**src/rtl/mu0_pkg.sv**
```systemverilog
// MU0 control shared definitions: opcodes, ALU function codes, FSM state
// encoding and the packed control word passed from decoder to top.
package mu0_pkg;

    localparam logic [3:0] OP_LDA = 4'h0;
    localparam logic [3:0] OP_STA = 4'h1;
    localparam logic [3:0] OP_ADD = 4'h2;
    localparam logic [3:0] OP_SUB = 4'h3;
    localparam logic [3:0] OP_JMP = 4'h4;
    localparam logic [3:0] OP_JGE = 4'h5;
    localparam logic [3:0] OP_JNE = 4'h6;
    localparam logic [3:0] OP_STP = 4'h7;

    localparam logic [1:0] ALU_Y   = 2'b00;
    localparam logic [1:0] ALU_ADD = 2'b01;
    localparam logic [1:0] ALU_SUB = 2'b10;
    localparam logic [1:0] ALU_INC = 2'b11;

    typedef enum logic [1:0] {
        ST_IDLE  = 2'd0,
        ST_FETCH = 2'd1,
        ST_EXEC  = 2'd2,
        ST_HALT  = 2'd3
    } state_t;

    typedef struct packed {
        logic       asel;
        logic       xsel;
        logic       ysel;
        logic [1:0] alufs;
        logic       accce;
        logic       pcce;
        logic       irce;
        logic       accoe;
        logic       memrq;
        logic       rnw;
    } ctrl_t;

    // Quiescent word: nothing enabled, bus in read direction.
    localparam ctrl_t CTRL_IDLE = '{asel: 1'b0, xsel: 1'b0, ysel: 1'b0,
                                    alufs: ALU_Y, accce: 1'b0, pcce: 1'b0,
                                    irce: 1'b0, accoe: 1'b0, memrq: 1'b0,
                                    rnw: 1'b1};

    // LDA/STA/ADD/SUB are the only opcodes that touch memory in EXEC.
    function automatic logic is_mem_op(input logic [3:0] op);
        return (op[3:2] == 2'b00);
    endfunction

endpackage

```
**src/rtl/mu0_ctrl_decode.sv**
```systemverilog
// Combinational decode of (state, opcode, flags) into the datapath control
// word. Wait-state gating of the enables is applied by the top level.
module mu0_ctrl_decode
    import mu0_pkg::*;
(
    input  state_t     state,
    input  logic [3:0] ir_op,
    input  logic       n,
    input  logic       z,
    output ctrl_t      ctrl
);

    // Control word per state; EXEC decodes the opcode, flags only matter there.
    always_comb begin
        ctrl = CTRL_IDLE;
        case (state)
            ST_FETCH: begin
                ctrl.asel  = 1'b0;
                ctrl.memrq = 1'b1;
                ctrl.rnw   = 1'b1;
                ctrl.irce  = 1'b1;
                ctrl.xsel  = 1'b1;
                ctrl.alufs = ALU_INC;
                ctrl.pcce  = 1'b1;
            end
            ST_EXEC: begin
                case (ir_op)
                    OP_LDA: begin
                        ctrl.asel  = 1'b1;
                        ctrl.memrq = 1'b1;
                        ctrl.alufs = ALU_Y;
                        ctrl.accce = 1'b1;
                    end
                    OP_STA: begin
                        ctrl.asel  = 1'b1;
                        ctrl.memrq = 1'b1;
                        ctrl.rnw   = 1'b0;
                        ctrl.accoe = 1'b1;
                    end
                    OP_ADD, OP_SUB: begin
                        ctrl.asel  = 1'b1;
                        ctrl.memrq = 1'b1;
                        ctrl.alufs = (ir_op == OP_ADD) ? ALU_ADD : ALU_SUB;
                        ctrl.accce = 1'b1;
                    end
                    OP_JMP, OP_JGE, OP_JNE: begin
                        // Conditional jumps degrade to NOP when not taken.
                        if ((ir_op == OP_JMP) ||
                            (ir_op == OP_JGE && !n) ||
                            (ir_op == OP_JNE && !z)) begin
                            ctrl.ysel  = 1'b1;
                            ctrl.alufs = ALU_Y;
                            ctrl.pcce  = 1'b1;
                        end
                    end
                    default: ctrl = CTRL_IDLE;   // STP and NOPs
                endcase
            end
            default: ctrl = CTRL_IDLE;           // IDLE and HALT
        endcase
    end

endmodule

```
**src/rtl/mu0_control.sv**
```systemverilog
// MU0 control unit top: state register, memory wait handling, retired
// instruction counter and enable gating around the combinational decoder.
// Optional feature macro: MU0_MEMWAIT_EN (Mem_ack wait-state handshake).
module mu0_control
    import mu0_pkg::*;
#(
    parameter int CNT_W = 16
) (
    input  logic             Clk,
    input  logic             nReset,
    input  logic [3:0]       IR_op,
    input  logic             N,
    input  logic             Z,
    input  logic             Mem_ack,
    output logic             Asel,
    output logic             Xsel,
    output logic             Ysel,
    output logic [1:0]       ALUfs,
    output logic             ACCce,
    output logic             PCce,
    output logic             IRce,
    output logic             ACCoe,
    output logic             MEMrq,
    output logic             RnW,
    output logic             Halted,
    output logic [CNT_W-1:0] Instr_cnt
);

    state_t     state, state_nx;
    ctrl_t      dec, ctrl;
    logic       ack;
    logic       mem_phase;
    logic       stall;
    logic [CNT_W-1:0] cnt;

`ifdef MU0_MEMWAIT_EN
    assign ack = Mem_ack;
`else
    // Without the handshake every access completes in one cycle.
    logic unused_mem_ack;
    assign unused_mem_ack = Mem_ack;
    assign ack = 1'b1;
`endif

    mu0_ctrl_decode u_dec (
        .state (state),
        .ir_op (IR_op),
        .n     (N),
        .z     (Z),
        .ctrl  (dec)
    );

    assign mem_phase = (state == ST_FETCH) ||
                       (state == ST_EXEC && is_mem_op(IR_op));
    assign stall     = mem_phase && !ack;

    // State register; reset lands in IDLE from any state.
    always_ff @(posedge Clk or negedge nReset) begin
        if (!nReset) state <= ST_IDLE;
        else         state <= state_nx;
    end

    // Next state and gated control word: addresses/mux selects stay put
    // during a stall, register enables only fire on the completing cycle.
    always_comb begin
        state_nx = state;
        ctrl     = dec;
        if (stall) begin
            ctrl.irce  = 1'b0;
            ctrl.pcce  = 1'b0;
            ctrl.accce = 1'b0;
        end
        case (state)
            ST_IDLE:  state_nx = ST_FETCH;
            ST_FETCH: if (!stall) state_nx = ST_EXEC;
            ST_EXEC:  if (!stall) state_nx = (IR_op == OP_STP) ? ST_HALT : ST_FETCH;
            ST_HALT:  state_nx = ST_HALT;
            default:  state_nx = ST_IDLE;
        endcase
    end

    // Retired-instruction counter: bumps on each completed EXEC, saturates.
    always_ff @(posedge Clk or negedge nReset) begin
        if (!nReset)
            cnt <= '0;
        else if (state == ST_EXEC && !stall && cnt != {CNT_W{1'b1}})
            cnt <= cnt + 1'b1;
    end

    assign Asel      = ctrl.asel;
    assign Xsel      = ctrl.xsel;
    assign Ysel      = ctrl.ysel;
    assign ALUfs     = ctrl.alufs;
    assign ACCce     = ctrl.accce;
    assign PCce      = ctrl.pcce;
    assign IRce      = ctrl.irce;
    assign ACCoe     = ctrl.accoe;
    assign MEMrq     = ctrl.memrq;
    assign RnW       = ctrl.rnw;
    assign Halted    = (state == ST_HALT);
    assign Instr_cnt = cnt;

endmodule
```
**config.mk**
```make
export PLATFORM = asap7
export DESIGN_NAME = mu0_control
export DESIGN_NICKNAME = d
export VERILOG_FILES = /design/src/rtl/mu0_pkg.sv /design/src/rtl/mu0_ctrl_decode.sv /design/src/rtl/mu0_control.sv
export SDC_FILE = /design/constraint.sdc
export NUM_CORES = 1
export LEC_CHECK = 0
export BUFFER_PORTS_ARGS = -buffer_cell BUFx3_ASAP7_75t_R
export CAP_MARGIN = 30
export CORE_MARGIN = 2
export CORE_UTILIZATION = 52
export CORNER = TC
export DETAILED_ROUTE_END_ITERATION = 10
export PLACE_DENSITY = 0.85
export SLEW_MARGIN = 15
export SYNTH_ARGS = -nofsm -noshare
export SYNTH_HDL_FRONTEND = slang
export SYNTH_HIERARCHICAL = 1
export SYNTH_MINIMUM_KEEP_SIZE = 0
export SYNTH_SLANG_ARGS = --single-unit
```
**constraint.sdc**
```tcl
# times in ps, capacitances in fF
create_clock -name Clk -period 320 [get_ports Clk]
set_input_delay 48 -clock Clk [delete_from_list [all_inputs] [get_ports Clk]]
set_output_delay 48 -clock Clk [all_outputs]
set_load 1 [all_outputs]
```
Yosys cells after proc, flatten, opt, wreduce, memory -nomap -nowiden

Index checks and enable logic that the tools add are counted.

Equality and inequality tests: 11
Order comparisons: 0
Mux-type cells: 19
Add/subtract/negate cells: 1
Bitwise logic cells: 0
Shift operators: 0
Reductions and logical operators: 13
Div/mod/pow operators: 0
$mul: 0

Operators by type and width:

| kind                                                                  | count |
|---|---|
| 2-bit one-hot mux with 2 select lines                                 | 5 |
| 16-bit by 1-bit adder with 16-bit output, second input constant       | 1 |
| 4-bit by 3-bit equality test with 1-bit output, second input constant | 4 |
| 16-bit != test, second input constant                                 | 1 |
| 1-bit 2-to-1 mux                                                      | 10 |
| 4-bit by 2-bit equality test with 1-bit output, second input constant | 2 |
| 2-bit one-hot mux with 4 select lines                                 | 1 |
| 3-bit OR reduction                                                    | 2 |
| 2-bit equality test, second input constant                            | 2 |
| 4-bit by 1-bit equality test with 1-bit output, second input constant | 1 |
| 4-bit logical NOT                                                     | 1 |
| 2-bit 2-to-1 mux                                                      | 2 |
| 4-bit OR reduction                                                    | 1 |
| 1-bit logical AND                                                     | 3 |
| 3-bit 2-to-1 mux                                                      | 1 |
| 2-bit by 1-bit equality test with 1-bit output, second input constant | 1 |
| 1-bit logical NOT                                                     | 2 |
| 2-bit logical NOT                                                     | 1 |
| 1-bit logical OR                                                      | 2 |
| 2-bit OR reduction                                                    | 1 |

Memories kept: 0
Bits in latches: 0
Bits of input ports: 9
Flip-flop bits (word level): 18
Memory bits (read-only): 0
Output and inout port bits: 28
Word-level logic and storage cells: 46
Bits in writable memories: 0

Longest topological paths before layout

Gate-level depths: netlist of run 1.

Word-level depth: 7
Gate-level depth with buffers: 5
Depth with buffers taken out: 4

Hierarchy

The synthesis of run 1 kept the hierarchy.

By module, submodules not included:

| module          | sequential area each (um^2) | area an instance (um^2) | instances | cells an instance |
|---|---|---|---|---|
| mu0_control     | 6.823                       | 13.764                  | 1         | 92 |
| mu0_ctrl_decode | 0.000                       | 1.925                   | 1         | 21 |

Worst setup path before layout of run 1

Ideal clock, no wire load.

Path kind: reg-to-reg
From: reg cnt[1] (netlist: Instr_cnt[1])
To: reg cnt[13] (netlist: Instr_cnt[13])
Buffers on the path: 0
Data required time: 294.5 ps
Setup slack: 58.6 ps
Stages on the path, launching flop included: 5
Arrival time: 235.9 ps
Period minus slack after synthesis: 261.4 ps
Library setup time: 25.5 ps
Cell sequence: DFFASRHQNx1 > OR5x1 > OR3x2 > OR4x1 > XNOR2x1

Longest elaborated chain between the ends: 2
Elaborated cells on any way between the ends: 3
Classes of those cells: 1 x add/sub; 1 x eq/ne; 1 x reduce/logical

RTL lines:

| element                                                                          | line              | source |
|---|---|---|
| from (decl)                                                                      | mu0_control.sv:34 | `logic [CNT_W-1:0] cnt;` |
| from (signal assigned)                                                           | mu0_control.sv:87 | `cnt <= cnt + 1'b1;` |
| branches (longest 2 deep; another with 16-bit by 1-bit adder with 16-bit output) | --                |  |

Parallel ways; which one is timed is not known.
A chain may end at the register's enable or synchronous reset.

Final worst setup path of run 1

From: reg state[0]
To: out MEMrq

Longest elaborated chain between the ends: 2
Elaborated cells on any way between the ends: 3
Classes of those cells: 2 x eq/ne; 1 x mux

RTL lines:

| element                                                                                      | line                  | source |
|---|---|---|
| from (decl)                                                                                  | mu0_control.sv:29     | `state_t state, state_nx;` |
| from (signal assigned)                                                                       | mu0_control.sv:60     | `else state <= state_nx;` |
| 2-bit equality test / 2-bit by 1-bit equality test with 1-bit output (equally long branches) | mu0_ctrl_decode.sv:16 | `case (state)` |
| 2-bit one-hot mux with 2 select lines *                                                      | mu0_ctrl_decode.sv:16 |  |
| to (decl)                                                                                    | mu0_control.sv:23     | `output logic MEMrq,` |

Mark *: on every way between the ends. The rest lies on a longest branch, timed or not.

==> summary.md, run 1 <==
| Metric | Value |
|---|---|
| Status | `completed` |
| Port Buf Inserts | `35` |
| RSZ-0062 raised after global routing | `no` |
| Critical path capture point type | `output pin` |
| Chip height | `about 9.5 µm` |
| Most instantiated cells after synthesis | `INVx1, DFFASRHQNx1, OR3x1` |
| Worst slew pin tran | `60.84 ps` |
| Fmax | `3250 MHz` |
| WP data required | `272 ps` |
| R2R Path Start | `Instr_cnt[1]$_DFFE_PN0P_` |
| Post-route insts no fill | `around 210` |
| CTS clk-pin slew, worst paths | `29 ps` |
| Detailed Route Iter0 Violations | `24` |
| Worst setup startpoint | `state[0]$_DFF_PN0_` |
| Hold Worst Slack | `between 10 and 15 ps` |
| Synth Flop Type | `DFFASRHQNx1` |
| Post-synth top area share | `43.49%` |
| Reg-to-reg endpoint | `Instr_cnt[8]$_DFFE_PN0P_` |
| Final slew viol count | `0` |
| Critical path class | `register to output pin` |
| Routed WL | `324 µm` |
| Area Growth Syn to Fin | `31.97%` |
| CTS tree | `done` |
| Largest net degree at the start of global routing | `19` |
| HP Class | `primary input to async pin` |
| Antenna cells | `0` |
| Count of unique library cells instantiated by Yosys | `31` |
| CTS sink cnt | `18` |
| Die area | `~90 µm²` |
| Leakage dissipation | `16.99 nW` |
| Placed insts | `200` |
| Worst skew pair latency | `45 ps` |
| Max-slew headroom | `80.99%` |
| Syn Inst Count | `113` |
| Cts bufs inserted | `3` |
| Synthesized area per cell | `roughly 0.14 µm²` |
| P per Cell Area | `8064 nW/µm²` |
| GP Congestion | `0.5014` |
| Max-cap viol count | `0` |
| Pre-antenna DRT Iters | `2` |
| H-tree depth | `1` |
| CTS Root Cell | `BUFx2` |
| Worst EP arrival | `approximately 260 ps` |
| IO Pins | `37` |
| Number of global-route vias before repair | `1110` |
| Hold Fails Final Rpt | `0` |
| WL per Instance | `between 1.5 and 2 µm` |
| Core Area | `~28 µm²` |
| Post-route clock period utilization | `96.15%` |
| Final setup violation count | `0` |
| First-pass GRT wire length | `522 µm` |
| Critical path startpoint category | `register` |
| Initial Utilization | `56.63%` |
| Top cells by area, synth | `DFFASRHQNx1, INVx1, XNOR2x2, OR3x1, XNOR2x1` |
| PostCTS Resize Cnt | `0` |
| FF+latch count, synth | `18` |
| DRT antenna net count | `0` |
| Vias/cell | `5.820` |
| Sequential share of the synthesized area | `43.49%` |
| Total grt overflow | `0` |
| Cell area after synthesis | `15.69 µm²` |
| R2R Setup Slk | `45 ps` |
| Total track usage | `4.545%` |
| Total number of vias | `approximately 1200` |
| Residual DRC | `0` |
| Share of layout cells above drive strength 1 | `37.72%` |
| Fin Setup TNS | `0 ps` |
| Post-synthesis async set-or-reset flop share | `100.0%` |
| Area leader, netlist | `DFFASRHQNx1` |
| CTS max path bufs | `2` |
| CP Max Fanout | `11` |
| Die width | `9.492 µm` |
| Dominant cell by count in the synthesized netlist | `INVx1` |
| Ys Warns | `33` |
| Num rows | `19` |
| Period minus WS final | `about 310 ps` |
| NumNets Final | `between 150 and 200` |
| Reg2reg path depth | `4` |
| Clk_skew | `3.551 ps` |
| Maximum resistive drop on vdd | `0.004090 V` |
| Detailed Place HPWL | `approximately 280 µm` |
-- layout by cell type, fill, tap and decap left out, types with 2 or more instances in the layout --
cell type and count:
AOI21x1 2, XNOR2x2 6, OR4x2 2, INVx1 24, AOI22x1 2, NOR3x1 2
BUFx3 37, OR2x2 2, OR3x1 7, AO32x2 2, NAND2x1 2, TIEHIx1 18
AND2x2 2, OA21x2 2, AO21x1 3, BUFx2 4, DFFASRHQNx1 18, OR4x1 5
AND3x1 5, AND4x1 4, INVx2 2, XNOR2x1 3, NOR2x1 5
-- repair_timing --
| item | in CTS | in global routing |
|---|---|---|
| hold endpoints to repair | 18 | 0 |
| hold buffers | 1 | 0 |
| setup buffers | 1 | 0 |
| endpoints found under the setup margin | 1 | 0 |
-- through the flow --
| step | utilization, % | setup slack, ps | power, mW | cell area [µm²] |
|---|---|---|---|---|
| global route | 74.74 | 2.493 | 0.1738 | 20.70 |
| global placement | 73.37 | 48.43 | 0.1394 | 20.32 |
| finish | 74.74 | 12.32 | 0.1670 | 20.70 |
| floorplan | - | 58.62 | 0.1103 | 16.43 |
| detailed placement | 73.37 | 47.20 | 0.1403 | 20.32 |
| CTS | 74.74 | 13.22 | 0.1683 | 20.70 |
-- registers in the layout, indices dropped and copies added, names as in the netlist --
| register | flops |
|---|---|
| Instr_cnt | 16 |
| state | 2 |
-- layout make-up --
cell class	instances	area, µm²
Tap cell	38	1.108
Tie cell	18	0.7873
Multi-Input combinational cell	64	7.290
Inverter	26	1.166
Clock buffer	3	0.2187
Timing Repair Buffer	38	3.310
Sequential cell	18	6.823
Fill cell	149	6.998
-- routing by layer --
metal / part of all wire [%] / track usage [%] / wire length (µm) / up-vias
M1: - / - / - / 460
M2: 31 / 7.859 / 101 / 638
M3: 51 / 9.530 / 164 / 68
M4: 10 / 2.763 / 33 / 27
M5: 7.4 / 2.017 / 24 / 0
M6: 0 / 0 / 0 / 0
M7: 0 / 0 / 0 / -
-- worst max-delay path: stages (launching register included) --
cell         delay [ps]
DFFASRHQNx1          67
INVx2                26
INVx2                14
AND4x1               50
OR2x4                38
BUFx3                17
-- worst max path at each step --
| stage | slack [ps] | cells after the start | to |
|---|---|---|---|
| floorplan | 59 | 4 | Instr_cnt[13]$_DFFE_PN0P_ |
| global placement | 48 | 4 | Instr_cnt[13]$_DFFE_PN0P_ |
| detailed placement | 47 | 4 | Instr_cnt[13]$_DFFE_PN0P_ |
| CTS | 13 | 5 | MEMrq |
| global route | 2 | 5 | MEMrq |
| finish | 12 | 5 | MEMrq |
-- cell families (layout without fill, tap and decap cells) --
| logic type | count (synthesis) | count (layout) | share of synthesized area, % |
|---|---|---|---|
| other | 1 | 18 | 0.2788 |
| buffers and inverters | 30 | 67 | 9.758 |
| DFF | 18 | 18 | 43.49 |
| AOI/OAI and AO/OA | 14 | 14 | 10.97 |
| and+or+nand+nor | 41 | 41 | 26.02 |
| xor gates and xnor gates | 9 | 9 | 9.480 |
-- power breakdown --
part           switching (mW)  total, mW  internal (mW)
clock                  0.0193     0.0290        0.00979
sequential             0.0147     0.0779         0.0633
combinational          0.0257     0.0600         0.0343
total                  0.0596      0.167          0.107
No activity file was read; power rests on OpenSTA's default activity.
==> inputs of run 2 (changes only) <==
Settings changed: CORE_MARGIN 2 to 0.75.
==> summary.md, run 2 (synthesis gave the netlist of run 1 again) <==
| Metric | Value |
|---|---|
| Largest net degree at the start of global routing | `19` |
| Residual DRC | `0` |
| Final slew viol count | `0` |
| Clk_skew | `around 3.6 ps` |
| P per Cell Area | `8013 nW/µm²` |
| Fin Setup TNS | `0 ps` |
| Antenna cells | `0` |
| CTS Root Cell | `BUFx2` |
| Critical path capture point type | `output pin` |
| Leakage dissipation | `16.99 nW` |
| Final setup violation count | `0` |
| Worst slew pin tran | `60.20 ps` |
| Status | `completed` |
| Fmax | `~3200 MHz` |
| Cts bufs inserted | `3` |
| Place WS | `46.54 ps` |
| NumNets Final | `178` |
| WL per Instance | `~1.3 µm` |
| Num rows | `20` |
| Clock share of power | `roughly 17%` |
| CTS tree | `done` |
| FF+latch area | `6.823 µm²` |
| CP Max Fanout | `11` |
| Die area | `48.89 µm²` |
| M4 WL | `26 µm` |
| Post-route clock period utilization | `96.35%` |
| Final setup margin | `11.69 ps` |
| Footprint of the multi-input gates | `between 7 and 8 µm²` |
| Core Area | `roughly 30 µm²` |
| Commonest non-fill, non-tap cell in the layout | `BUFx3` |
| Max reg flops | `16` |
| Total number of vias | `1196` |
| Wl on M2 | `86 µm` |
| Initial Utilization | `between 50% and 60%` |
| Hold Fails Final Rpt | `0` |
| CTS max path bufs | `2` |
| GP Congestion | `between 0.4 and 0.5` |
| HP Class | `primary input to async pin` |
| WP data required | `272 ps` |
| Routed WL | `roughly 280 µm` |
| Final core occ | `between 70% and 80%` |
| RSZ-0062 raised after global routing | `no` |
| First-pass GRT wire length | `491 µm` |
| Period minus WS final | `308.3 ps` |
| Area Growth Syn to Fin | `32.34%` |
| Port Buf Inserts | `35` |
| Critical path startpoint category | `register` |
| Detailed Route Iter0 Violations | `6` |
| Vias/cell | `about 5.8` |
| Worst skew pair latency | `44 ps` |
| Int Power | `107.3 µW` |
| Total track usage | `7.541%` |
| CTS sink cnt | `18` |
| Switch Pwr | `59.01 µW` |
| Detailed Place HPWL | `around 230 µm` |
| Commonest non-fill, non-tap cells in the layout | `BUFx3, INVx1, DFFASRHQNx1, TIEHIx1, OR3x1` |
| Pre-antenna DRT Iters | `2` |
| H-tree depth | `1` |
| Filler instances | `152` |
| Comb power frac | `35.8%` |
| DRT antenna net count | `0` |
| IO Pins | `37` |
| Part of the power in registers | `47.0%` |
| Die width | `6.992 µm` |
| Sw frac | `between 30% and 40%` |
| Chip height | `roughly 7 µm` |
| Max-slew headroom | `between 80% and 90%` |
| M3 routed WL | `between 150 and 200 µm` |
| CTS clk-pin slew, worst paths | `~29 ps` |
| Max-cap viol count | `0` |
| Tot Pwr | `~170 µW` |
| Worst EP arrival | `approximately 260 ps` |
| Number of global-route vias before repair | `around 1200` |
| Maximum resistive drop on vdd | `0.004202 V` |
| Share of layout cells above drive strength 1 | `a little under two fifths` |
| Total grt overflow | `0` |
| Critical path class | `register to output pin` |
| PostCTS Resize Cnt | `0` |
## run 2: critical path, cell delays in order, from the launching register on
cell	delay [ps]
DFFASRHQNx1	69
INVx2	28
INVx2	14
AND4x1	49
OR2x4	38
BUFx3	17
## run 2: final cells by class
type                    count  share of cell area [%]
inverters                  26                   5.618
repair buffers             38                   15.94
well taps                  40                   5.618
clock buffers               3                   1.053
tie cells                  18                   3.792
multi-input cells          64                   35.11
flip-flops and latches     18                   32.87
## run 2: metal layers
metal,up-vias,global-route usage [%],part of all wire (%)
M6,0,0,0
M7,-,0,0
M4,27,3.647,9.4
M2,639,14.54,31
M5,0,1.844,4.0
M1,460,-,-
M3,70,16.61,55
## run 2: metrics by stage
step           hold slack (ps)  cells  cell area [µm²]
2_1_floorplan            26.84    130            16.43
6_report                 14.81    207            20.76
3_3_place_gp             52.45    202            20.38
4_1_cts                  15.06    207            20.76
5_1_grt                  14.94    207            20.76
3_5_place_dp             52.56    202            20.38
## run 2: final timing paths
check	startpoint	to	slack, ps	cells after the start
min in group Clk	IR_op[1]	state[1]$_DFF_PN0_	27	2
setup / recovery	state[0]$_DFF_PN0_	MEMrq	12	5
max in group asynchronous	nReset	Instr_cnt[4]$_DFFE_PN0P_	286	2
hold / removal	nReset	Instr_cnt[11]$_DFFE_PN0P_	15	2
hold reg to reg	Instr_cnt[4]$_DFFE_PN0P_	Instr_cnt[4]$_DFFE_PN0P_	62	1
setup reg to reg	Instr_cnt[1]$_DFFE_PN0P_	Instr_cnt[8]$_DFFE_PN0P_	43	4
## run 2: what timing repair did
| item | in CTS | in global routing |
|---|---|---|
| hold buffers | 1 | 0 |
| endpoints found under the hold margin | 18 | 0 |
| endpoints found under the setup margin | 1 | 0 |
| setup buffers | 1 | 0 |
## run 2: power by group through the flow
stage	sequential (mW)	combinational (mW)	clock [mW]
after floorplan	0.0773	0.0330	0
after global placement	0.0794	0.0587	0
after detailed placement	0.0799	0.0595	0
after CTS	0.0782	0.0601	0.0290
after global routing	0.0794	0.0637	0.0305
final	0.0782	0.0595	0.0287
==> inputs of run 3 (changes only) <==
Settings changed: GPL_TIMING_DRIVEN from default to 0.
==> summary.md, run 3 (synthesis gave the netlist of run 1 again) <==
| Metric | Value |
|---|---|
| Final setup violation count | `0` |
| Final slew viol count | `0` |
| Post-route clock period utilization | `96.44%` |
| CTS clk-pin slew, worst paths | `32 ps` |
| Core Area | `29.45 µm²` |
| Worst skew pair latency | `between 40 and 50 ps` |
| Detailed Place HPWL | `222.4 µm` |
| WP data required | `between 200 and 300 ps` |
| Status | `completed` |
| First-pass GRT wire length | `476 µm` |
| Max-slew headroom | `82.74%` |
| Max reg flops | `16` |
| Num rows | `20` |
| IO Pins | `37` |
| Worst setup startpoint | `state[0]$_DFF_PN0_` |
| Total track usage | `7.184%` |
| Critical path capture point type | `output pin` |
| CTS max path bufs | `2` |
| NumNets Final | `181` |
| Cts bufs inserted | `3` |
| Fmax | `roughly 3200 MHz` |
| Critical Path End | `ALUfs[1]` |
| Final core occ | `between 70% and 80%` |
| H-tree depth | `1` |
| CP Max Fanout | `11` |
| GP Congestion | `around 0.48` |
| Pre-antenna DRT Iters | `2` |
| R2R Setup Slk | `about 43 ps` |
| Maximum resistive drop on vdd | `0.004751 V` |
| CTS Root Cell | `BUFx2` |
| Chip height | `about 7.0 µm` |
| Worst slew pin tran | `55.24 ps` |
| M3 routed WL | `142 µm` |
| Antenna cells | `0` |
| RSZ-0062 raised after global routing | `no` |
| WL per Instance | `1.289 µm` |
| DRT antenna net count | `0` |
| Post-route cell area | `approximately 21 µm²` |
| Placed inst area | `slightly above 20 µm²` |
| Die area | `between 40 and 50 µm²` |
| Commonest non-fill, non-tap cells in the layout | `BUFx3, INVx1, DFFASRHQNx1, TIEHIx1, OR3x1` |
| Reg2reg path depth | `4` |
| Critical path startpoint category | `register` |
| Fin Setup TNS | `0 ps` |
| M4 WL | `19 µm` |
| Total number of vias | `1187` |
| Largest net degree at the start of global routing | `19` |
| Leakage dissipation | `approximately 18 nW` |
| Worst EP arrival | `261 ps` |
| Tot Pwr | `179.2 µW` |
| R2R Path Start | `Instr_cnt[1]$_DFFE_PN0P_` |
| Commonest non-fill, non-tap cell in the layout | `BUFx3` |
| Residual DRC | `0` |
| Vias/cell | `roughly 5.6` |
| CTS tree | `done` |
| Period minus WS final | `308.6 ps` |
| Max-cap viol count | `0` |
| Routed WL | `272 µm` |
| Share of layout cells above drive strength 1 | `39.77%` |
| Filler instances | `155` |
| Die width | `6.992 µm` |
| Port Buf Inserts | `35` |
| Area Growth Syn to Fin | `35.50%` |
| Wl on M2 | `99 µm` |
| HP Class | `primary input to async pin` |
| Initial Utilization | `between 50 and 60%` |
| CTS sink cnt | `18` |
| Critical path class | `register to output pin` |
| Clk_skew | `4.020 ps` |
| Number of global-route vias before repair | `1193` |
| Hold Fails Final Rpt | `0` |
| Detailed Route Iter0 Violations | `20` |
| P per Cell Area | `8432 nW/µm²` |
| Total grt overflow | `0` |
| Reg-to-reg endpoint | `Instr_cnt[8]$_DFFE_PN0P_` |
[run 3: cell types whose count changed in the layout (fill, tap and decap cells not counted)]
cell    previous run  this run
BUFx2              4         6
BUFx6f             0         1
BUFx8              0         1
INVx1             24        23
INVx3              0         1
[run 3: cell type report]
type	instances	area, µm²	share of cell area (%)
Multi-Input combinational cell	64	7.290	34.29
Sequential cell	18	6.823	32.10
Tie cell	18	0.7873	3.704
Inverter	26	1.196	5.624
Buffer	4	0.3791	1.783
Tap cell	40	1.166	5.487
Timing Repair Buffer	37	3.222	15.16
Clock buffer	4	0.3937	1.852
[run 3: metrics by stage]
stage / setup slack [ps] / cells / hold WS, ps
after floorplan: 58.62 / 130 / 26.84
after detailed placement: 45.80 / 205 / 52.91
after global routing: 2.896 / 211 / 12.14
after global placement: 48.16 / 205 / 52.53
final: 11.40 / 211 / 12.63
after CTS: 4.380 / 210 / 13.00
[run 3: worst max-delay path, stage by stage, from the launching register on]
cell         delay, ps
DFFASRHQNx1         77
INVx3               26
INVx2               13
AND4x1              32
BUFx6f              21
AO32x2              28
BUFx3               18
[run 3: worst min-delay path by stage]
stage | end | from | cells past startpoint | slack [ps]
after floorplan | Instr_cnt[0]$_DFFE_PN0P_ | nReset | 0 | 27
after global placement | Instr_cnt[9]$_DFFE_PN0P_ | nReset | 1 | 53
after detailed placement | Instr_cnt[9]$_DFFE_PN0P_ | nReset | 1 | 53
after CTS | Instr_cnt[9]$_DFFE_PN0P_ | nReset | 2 | 13
after global routing | Instr_cnt[9]$_DFFE_PN0P_ | nReset | 2 | 12
final | Instr_cnt[9]$_DFFE_PN0P_ | nReset | 2 | 13
[run 3: timing repair]
action	CTS	global route
hold buffers	1	0
endpoints found under the hold margin	18	0
gates resized for setup	1	2
endpoints found under the setup margin	2	4
setup buffers	0	1
[run 3: power by group]
part	internal [mW]	switching, mW
logic	0.0347	0.0255
clock network	0.0201	0.0210
registers	0.0632	0.0147
total	0.118	0.0612
[run 3: routing by layer]
layer  part of all wire (%)  global-route usage [%]
M2                       36                   15.35
M3                       52                   15.11
M4                      7.0                   2.460
M5                      4.0                   2.107
M6                        0                       0
M7                        0                       0
